**src/rtl/branch_predictor_ctrl.sv**
```systemverilog
// Two-bit saturating-counter branch predictor with a decode->execute shadow of
// each prediction, mispredict detection, a post-reset table sweep and perf counters.
module branch_predictor_ctrl #(
  parameter int         INDEX_BITS = 6,
  parameter logic [1:0] CNT_INIT   = 2'b01,
  parameter int         PERF_W     = 16
) (
  input  logic              clk,
  input  logic              rst,
  input  logic [31:0]       PCD,
  input  logic              BranchD,
  output logic              PredictTakenD,
  input  logic              FlushE,
  input  logic              TakenE,
  output logic              MispredictE,
  output logic              RedirectTakenE,
  output logic              FlushReq,
  output logic              Ready,
  output logic [PERF_W-1:0] BranchCount,
  output logic [PERF_W-1:0] MissCount
);

  localparam int DEPTH = 1 << INDEX_BITS;

  typedef enum logic {S_INIT, S_RUN} state_t;

  state_t                  state_q;
  logic [INDEX_BITS-1:0]   ptr_q;
  logic                    ready_q;
  logic                    valid_q;
  logic                    pred_q;
  logic [INDEX_BITS-1:0]   idx_q;
  logic [PERF_W-1:0]       bc_q, bc_d;
  logic [PERF_W-1:0]       mc_q, mc_d;

  logic [1:0]              cnt_tbl_q [DEPTH];
  logic [INDEX_BITS-1:0]   idx_d;
  logic [1:0]              cnt_e;
  logic [1:0]              cnt_upd_d;
  logic                    tbl_we;
  logic [INDEX_BITS-1:0]   tbl_waddr;
  logic [1:0]              tbl_wdata;
  logic                    pcd_unused;

  assign idx_d      = PCD[INDEX_BITS+1:2];
  assign pcd_unused = ^{PCD[31:INDEX_BITS+2], PCD[1:0]};

  // Lookup sees the pre-update counter; a same-index update lands at the edge.
  assign PredictTakenD  = (state_q == S_RUN) & BranchD & cnt_tbl_q[idx_d][1];
  assign MispredictE    = valid_q & (pred_q ^ TakenE);
  assign RedirectTakenE = MispredictE & TakenE;
  assign FlushReq       = MispredictE;
  assign Ready          = ready_q;
  assign BranchCount    = bc_q;
  assign MissCount      = mc_q;

  assign cnt_e = cnt_tbl_q[idx_q];

  always_comb begin
    cnt_upd_d = cnt_e;
    if (TakenE) begin
      if (cnt_e != 2'b11) cnt_upd_d = cnt_e + 2'b01;
    end else begin
      if (cnt_e != 2'b00) cnt_upd_d = cnt_e - 2'b01;
    end
  end

  always_comb begin
    bc_d = bc_q;
    mc_d = mc_q;
    if (bc_q != '1) bc_d = bc_q + 1'b1;
    if (MispredictE && (mc_q != '1)) mc_d = mc_q + 1'b1;
  end

  // One write port shared by the init sweep and the execute-stage training update.
  always_comb begin
    tbl_we    = 1'b0;
    tbl_waddr = ptr_q;
    tbl_wdata = CNT_INIT;
    if (state_q == S_INIT) begin
      tbl_we = 1'b1;
    end else if (valid_q) begin
      tbl_we    = 1'b1;
      tbl_waddr = idx_q;
      tbl_wdata = cnt_upd_d;
    end
  end

  always_ff @(posedge clk) begin
    if (tbl_we) cnt_tbl_q[tbl_waddr] <= tbl_wdata;
  end

  always_ff @(posedge clk or negedge rst) begin
    if (!rst) begin
      state_q <= S_INIT;
      ptr_q   <= '0;
      ready_q <= 1'b0;
      valid_q <= 1'b0;
      pred_q  <= 1'b0;
      idx_q   <= '0;
      bc_q    <= '0;
      mc_q    <= '0;
    end else begin
      case (state_q)
        S_INIT: begin
          ptr_q   <= ptr_q + 1'b1;
          valid_q <= 1'b0;
          if (ptr_q == '1) begin
            state_q <= S_RUN;
            ready_q <= 1'b1;
          end
        end
        S_RUN: begin
          // A flush kills only the incoming capture; the resolving branch still counts.
          if (FlushE) begin
            valid_q <= 1'b0;
          end else begin
            valid_q <= BranchD;
            pred_q  <= PredictTakenD;
            idx_q   <= idx_d;
          end
          if (valid_q) begin
            bc_q <= bc_d;
            mc_q <= mc_d;
          end
        end
        default: state_q <= S_INIT;
      endcase
    end
  end

endmodule

```
**config.mk**
```make
export PLATFORM = asap7
export DESIGN_NAME = branch_predictor_ctrl
export DESIGN_NICKNAME = d
export VERILOG_FILES = /design/src/rtl/branch_predictor_ctrl.sv
export SDC_FILE = /design/constraint.sdc
export NUM_CORES = 1
export LEC_CHECK = 0
export BUFFER_PORTS_ARGS = -buffer_cell BUFx3_ASAP7_75t_R
export CORE_MARGIN = 2
export CORE_UTILIZATION = 55
export CORNER = WC
export CTS_CLUSTER_DIAMETER = 30
export DETAILED_ROUTE_END_ITERATION = 7
export GPL_TIMING_DRIVEN = 0
export MAX_ROUTING_LAYER = M5
export PLACE_DENSITY = 0.79
export SLEW_MARGIN = 0
export SYNTH_ARGS = -nofsm -noshare
export SYNTH_HDL_FRONTEND = slang
export SYNTH_SLANG_ARGS = --single-unit
```
**constraint.sdc**
```tcl
# times in ps, capacitances in fF
create_clock -name clk -period 580 [get_ports clk]
set_input_delay 29 -clock clk [delete_from_list [all_inputs] [get_ports clk]]
set_output_delay 29 -clock clk [all_outputs]
set_load 5 [all_outputs]
```
==> results.md, run 1 <==
* Share of cells above drive strength 1 at 37.7%
* Switching share of power at 31.6%
* Total internal power at 0.414 mW
* Worst-Skew Late Latency at 134 ps
* I/O pin count at 74
* Die X at 20.5 um
* Final min period at 636 ps
* Setup TNS at -6198 ps
* WHS Endpoint: valid_q
* CP endpoint kind: flop
* Worst reg-to-reg setup slack at -56 ps
* Footprint of the multi-input gates at 81.8 um2
* GPL Wtd Cong at 0.748
* Final Cell Area at 175 um2
* Avg Synthesized Cell Area at 0.123 um2
* Max IR drop VDD at 1.88 mV
* Logic pwr share at 15.4%
* Initial Utilization at 56.2%
* Layout Skew at 10.9 ps
* Cell Area, Synth at 149 um2
* Worst path most repeated cell: BUFx6f
* Die area at 419 um2
* Final setup viols at 129
* Largest net degree at the start of global routing at 49
* Initial DRT Pass Iterations at 4
* Reg-to-Reg End: cnt_tbl_q[54][0]
* Via density at 8.03
* Yosys warning total at 1
* Max Transition Viols Final at 0
* Net Switching at 0.192 mW
* Max cap viols at 0
* Storage element area at 55.5 um2
* Buffers and inverters on the worst path at 4
* Initial drt markers at 393
* PwrDens at 3480 nW/um2
* CTS tree: built
* Post-route ant nets at 0
* Max FO, Critical Path at 10
* Worst setup SP type: flop
* Port buffer count at 45
* Post-DP HPWL at 2850 um
* Sequential Power Share at 42.1%
* CP arrival at 758 ps
* Worst flop-to-flop path startpoint: idx_q[0]
* Clock Pin Slew Worst Setup and Hold Paths at 31 ps
* CP delay by family, top: compound AO/OA/AOI/OAI gates
* HP Class: in -> reg
* Clock sink count at 176
* Total GRT Usage at 15.7%
* Slowest stage cell, crit path: DFFASRHQNx1
* RSZ-0062 raised after global routing: yes
* Fmax achieved at 1570 MHz
* Post-layout power at 0.608 mW
* Final Cycle Share at 110%
* Worst-margin pin slew at 156 ps
* H-tree levels at 4
* CTS max path bufs at 2
* Reg2Reg Depth at 10
* DP Area at 159 um2
* First-pass GRT wire length at 6160 um
* Placed insts at 1,428
* Num CTS Buffers at 17
* CORE AREA at 266 um2
* Layout area overhead at 17.1%
* # rows at 60
* Outcome: finished with violations
* Avg WL per Cell at 2.80 um
* Vias in the first global route at 10,700
* Finished Layout Cells at 1,524
* Grt ovf at 0
* Register area share after synthesis at 37.2%
* Total Nets Final at 1,428
* Failing checks: setup timing
* Crit-path max cell delay at 95 ps
* Critical path class: reg -> reg
* Post-synthesis register bit count at 176
* Gate Count Post-Synth at 1,216
* Final count of hold timing violations at 0
* Critical path cell sequence: BUFx6f > BUFx12f > BUFx6f > OA211x2 > OR5x1 > AO33x2 > AO21x2 > MAJx3 > BUFx6f > OA22x2
* Fillers at 1,327
* Hold Path Stages at 5
* Via count at 12,200
* Leak at 2320 nW
* Post-synthesis cell type count at 32
* Final Worst Setup Slack at -55.6 ps
* N_diodes at 0
* Routed WL at 4260 um
* Die height at 20.5 um
* Clock group share of total power at 42.5%
* Critical Path RT at 702 ps
* Hold Startpoint: BranchD
* Drc violations at 0
* Worst slew margin relative to its limit at 51.3%
* Root Driver: BUFx4
[cell usage in the layout (no fill, tap or decap), types with 3 or more instances in the layout]
cell and instances:
OAI21x1 11, INVx6 3, AO21x1 84, BUFx4f 9, AND3x1 54, OR3x1 78, OR2x2 24, OR5x1 8
BUFx6f 30, CKINVDCx10 6, BUFx3 56, AND2x4 3, AO22x2 15, AOI21x1 7, TIEHIx1 48, OA22x2 49
DFFASRHQNx1 48, BUFx2 84, AND2x2 67, DFFHQNx1 128, INVx1 149, NOR2x1 98, BUFx12f 3, OA33x2 4
OA211x2 93, XNOR2x2 22, OR4x1 11, NAND2x1 148, XOR2x2 4, BUFx10 16, OA21x2 21
[power groups by stage]
stage	combinational (mW)	clock (mW)	sequential, mW
2_1_floorplan	0.0508	0	0.265
3_3_place_gp	0.0670	0	0.265
3_5_place_dp	0.0672	0	0.265
4_1_cts	0.0894	0.257	0.256
5_1_grt	0.0949	0.267	0.256
6_report	0.0940	0.258	0.256
[sequential cells by signal (all words and copies together) (netlist names)]
| register | flops |
|---|---|
| cnt_tbl_q | 128 |
| BranchCount | 16 |
| MissCount | 16 |
| idx_q | 6 |
| ptr_q | 6 |
| Ready | 1 |
| pred_q | 1 |
| state_q | 1 |
| valid_q | 1 |
[metrics by stage]
| stage | util [%] | setup WS (ps) | hold WS (ps) |
|---|---|---|---|
| after floorplan | - | 2.14 | 0.752 |
| after global placement | 59.7 | -104 | 65.0 |
| after detailed placement | 59.7 | -105 | 65.5 |
| after CTS | 65.5 | -44.4 | 2.67 |
| after global routing | 65.7 | -56.7 | -1.21 |
| final | 65.7 | -55.6 | 4.04 |
[per-layer routing]
metal / routed length [um] / share of wire [%] / GRT usage [%]
M3: 2100 / 49 / 25.5
M7: 0 / 0 / -
M6: 0 / 0 / -
M2: 1310 / 31 / 25.8
M4: 652 / 15 / 3.37
M5: 202 / 4.7 / 3.80
[how the worst max path moves through the flow]
stage                     startpoint               end  slack [ps]  cells after the start
after detailed placement    idx_q[2]   cnt_tbl_q[6][0]        -105                      9
final                       idx_q[0]  cnt_tbl_q[54][0]         -56                     10
after CTS                   idx_q[0]  cnt_tbl_q[12][1]         -44                     12
after global placement      idx_q[2]   cnt_tbl_q[3][0]        -104                      9
after floorplan             idx_q[0]  cnt_tbl_q[10][0]           2                     10
after global routing        idx_q[0]  cnt_tbl_q[58][0]         -57                     12
[what timing repair did]
action | CTS | global route
cloned | 10 | 1
setup buffers | 26 | 5
hold buffers | 22 | 0
hold endpoints to repair | 55 | 0
pin swaps | 17 | 37
endpoints found under the setup margin | 131 | 131
[worst reg2reg max path, stage delays in order, from the launching register on]
cell and delay (ps):
DFFASRHQNx1 95, BUFx6f 46, BUFx12f 36, BUFx6f 35, OA211x2 58, OR5x1 72
AO33x2 69, AO21x2 51, MAJx3 77, BUFx6f 46, OA22x2 40
[cells by family after synthesis]
family / synth area share [%]
XOR/XNOR: 2.79
buffers and inverters: 8.48
AO/OA/AOI/OAI: 22.2
flip-flops: 37.2
other: 0.0293
AND/OR/NAND/NOR: 29.1
adder cells (fa/ha/maj): 0.176
[synthesized netlist by cell type (all sizes together)]
master,number,share of area [%]
OAI21,11,0.86
OR3,78,4.6
AO21,86,5.0
NAND2,148,8.7
INV,152,4.5
OR2,24,1.4
OA21,21,1.4
AND3,55,3.2
XNOR2,22,2.4
AO31,1,0.16
BUF,76,4.0
OR5,8,0.62
OA33,4,0.39
MAJ,2,0.18
AO32,2,0.16
XOR2,4,0.43
NOR2,99,5.8
AOI21,7,0.55
OR4,11,0.75
AND2,70,4.1
AO33,1,0.098
DFFASRHQN,48,12
DFFHQN,128,25
AO22,15,1.5
OA211,93,7.3
TIEHI,1,0.029
OA22,49,4.8
[area by class of cell]
type,count,area share (%)
Buffer,76,4.39
Clock buffer,17,1.93
Clock inverter,15,2.57
Inverter,152,3.88
Multi-Input combinational cell,814,46.8
Sequential cell,176,31.8
Tap cell,120,2.00
Tie cell,48,1.20
Timing Repair Buffer,106,5.47
(Power assumes the default switching activity.)
==> run 2, diff against run 1 <==
--- a/config.mk
+++ b/config.mk
@@ -6,14 +6,16 @@
 export NUM_CORES = 1
 export LEC_CHECK = 0
 export BUFFER_PORTS_ARGS = -buffer_cell BUFx3_ASAP7_75t_R
+export CELL_PAD_IN_SITES_DETAIL_PLACEMENT = 0
+export CELL_PAD_IN_SITES_GLOBAL_PLACEMENT = 1
 export CORE_MARGIN = 2
-export CORE_UTILIZATION = 55
+export CORE_UTILIZATION = 44
 export CORNER = WC
 export CTS_CLUSTER_DIAMETER = 30
 export DETAILED_ROUTE_END_ITERATION = 7
 export GPL_TIMING_DRIVEN = 0
 export MAX_ROUTING_LAYER = M5
-export PLACE_DENSITY = 0.79
+export PLACE_DENSITY = 0.8
 export SLEW_MARGIN = 0
 export SYNTH_ARGS = -nofsm -noshare
 export SYNTH_HDL_FRONTEND = slang
==> results.md, run 2 (synthesis gave the netlist of run 1 again) <==
* Layout area overhead at 15.8%
* Max IR drop VDD at 1.61 mV
* Most frequent cells in the layout: INVx1, NAND2x1, DFFHQNx1, NOR2x1, OA211x2
* Initial DRT Pass Iterations at 4
* Reg-to-Reg End: cnt_tbl_q[63][1]
* Die area at 503 um2
* Routed WL at 4560 um
* Drc violations at 0
* HP Class: in -> reg
* Critical Path RT at 700 ps
* Post-DP HPWL at 3080 um
* Worst flop-to-flop path startpoint: idx_q[2]
* Grt ovf at 0
* N_diodes at 0
* CTS max path bufs at 2
* Final Cell Area at 173 um2
* WHS at 11.7 ps
* Critical path class: reg -> reg
* Via density at 7.84
* Total Nets Final at 1,434
* Final Worst Setup Slack at -60.4 ps
* Post-route ant nets at 0
* Via count at 12,100
* CORE AREA at 332 um2
* CP arrival at 761 ps
* Leak at 2310 nW
* # rows at 67
* Max Transition Viols Final at 0
* Die X at 22.4 um
* I/O pin count at 74
* Final setup viols at 129
* Final min period at 640 ps
* Die height at 22.4 um
* Fillers at 1,821
* Clock sink count at 176
* Worst-Skew Late Latency at 130 ps
* Clock Pin Slew Worst Setup and Hold Paths at 26 ps
* Final Cycle Share at 110%
* RSZ-0062 raised after global routing: yes
* Final count of hold timing violations at 0
* Layout Skew at 9.90 ps
* Port buffer count at 45
* Share of cells above drive strength 1 at 38.4%
* WHS Endpoint: valid_q
* Worst reg-to-reg setup slack at -60 ps
* Most common cell after layout, fill and taps aside: INVx1
* H-tree levels at 4
* Worst-margin pin slew at 165 ps
* Initial drt markers at 320
* First-pass GRT wire length at 6360 um
* Fmax achieved at 1560 MHz
* Max FO, Critical Path at 6
* PwrDens at 3360 nW/um2
* Root Driver: BUFx4
* Worst slew margin relative to its limit at 48.5%
* GPL Wtd Cong at 0.709
* Failing checks: setup timing
* Vias in the first global route at 10,300
* Hold Startpoint: BranchD
* Avg WL per Cell at 2.96 um
* Max reg flops at 128
* Hold Path Stages at 5
* Initial Utilization at 45.0%
* CP endpoint kind: flop
* Total GRT Usage at 13.5%
* Post-layout power at 0.581 mW
* Biggest register: cnt_tbl_q
* Num CTS Buffers at 17
* Outcome: finished with violations
* CTS tree: built
* Max cap viols at 0
* DP Area at 159 um2
* Largest net degree at the start of global routing at 49
* Worst setup SP type: flop
* Reg2Reg Depth at 9
run 2: cell types whose count changed in the layout (fill, tap and decap cells not counted), sizes merged:
cell / before / now
MAJ: 4 / 6
BUF: 199 / 208
NOR2: 100 / 102
CKINVDC: 12 / 0
INV: 155 / 160
run 2: worst max path at each step:
| stage | start | to | slack (ps) | cells after the start |
|---|---|---|---|---|
| floorplan | idx_q[0] | cnt_tbl_q[10][0] | 2 | 10 |
| global placement | idx_q[2] | cnt_tbl_q[10][0] | -121 | 10 |
| detailed placement | idx_q[2] | cnt_tbl_q[13][0] | -117 | 10 |
| CTS | idx_q[0] | cnt_tbl_q[63][1] | -44 | 11 |
| global route | idx_q[2] | cnt_tbl_q[54][0] | -56 | 9 |
| finish | idx_q[2] | cnt_tbl_q[63][1] | -60 | 9 |
run 2: routing by layer:
layer / track usage (%) / vias to the layer above / routed length (um)
M7: - / - / 0
M6: - / 0 / 0
M5: 2.30 / 0 / 111
M4: 3.73 / 98 / 625
M3: 20.1 / 980 / 2120
M2: 24.5 / 6631 / 1710
M1: - / 4403 / -
run 2: cell type report:
| cell class | instances | area (um2) | share of cell area [%] |
|---|---|---|---|
| Multi-Input combinational cell | 818 | 82.6 | 47.7 |
| Sequential cell | 176 | 55.5 | 32.1 |
| Tap cell | 134 | 3.91 | 2.26 |
| Clock buffer | 24 | 4.11 | 2.38 |
| Inverter | 152 | 6.75 | 3.90 |
| Buffer | 76 | 7.55 | 4.37 |
| Tie cell | 48 | 2.10 | 1.21 |
| Timing Repair Buffer | 108 | 9.72 | 5.62 |
| Clock inverter | 8 | 0.671 | 0.388 |
run 2: what timing repair did:
item | in CTS | in global routing
endpoints found under the hold margin | 58 | 0
hold buffers | 23 | 0
pin swaps | 51 | 25
cloned | 12 | 7
setup buffers | 24 | 4
setup endpoints to repair | 131 | 130
run 2: power breakdown:
| group | internal [mW] | switching [mW] | leakage (nW) |
|---|---|---|---|
| Sequential | 0.255 | 0.000983 | 466 |
| Clock | 0.117 | 0.109 | 92.4 |
| Combinational | 0.0439 | 0.0527 | 1760 |
| Total | 0.416 | 0.162 | 2310 |
run 2: worst max-delay path, stage by stage (launching register included):
cell	delay, ps
DFFASRHQNx1	123
BUFx6f	50
NOR2x2	29
OA211x2	62
OR5x1	78
AO33x2	69
AO21x2	58
MAJx3	78
BUFx6f	42
AO22x2	40
run 2: stage by stage:
stage / utilization, % / setup slack [ps] / cells / TNS (ps)
global placement: 47.9 / -121 / 1442 / -13119
finish: 52.1 / -60.4 / 1544 / -6452
floorplan: - / 2.14 / 1263 / 0
detailed placement: 47.9 / -117 / 1442 / -13083
CTS: 51.6 / -43.6 / 1533 / -4062
global route: 52.1 / -56.5 / 1544 / -5980
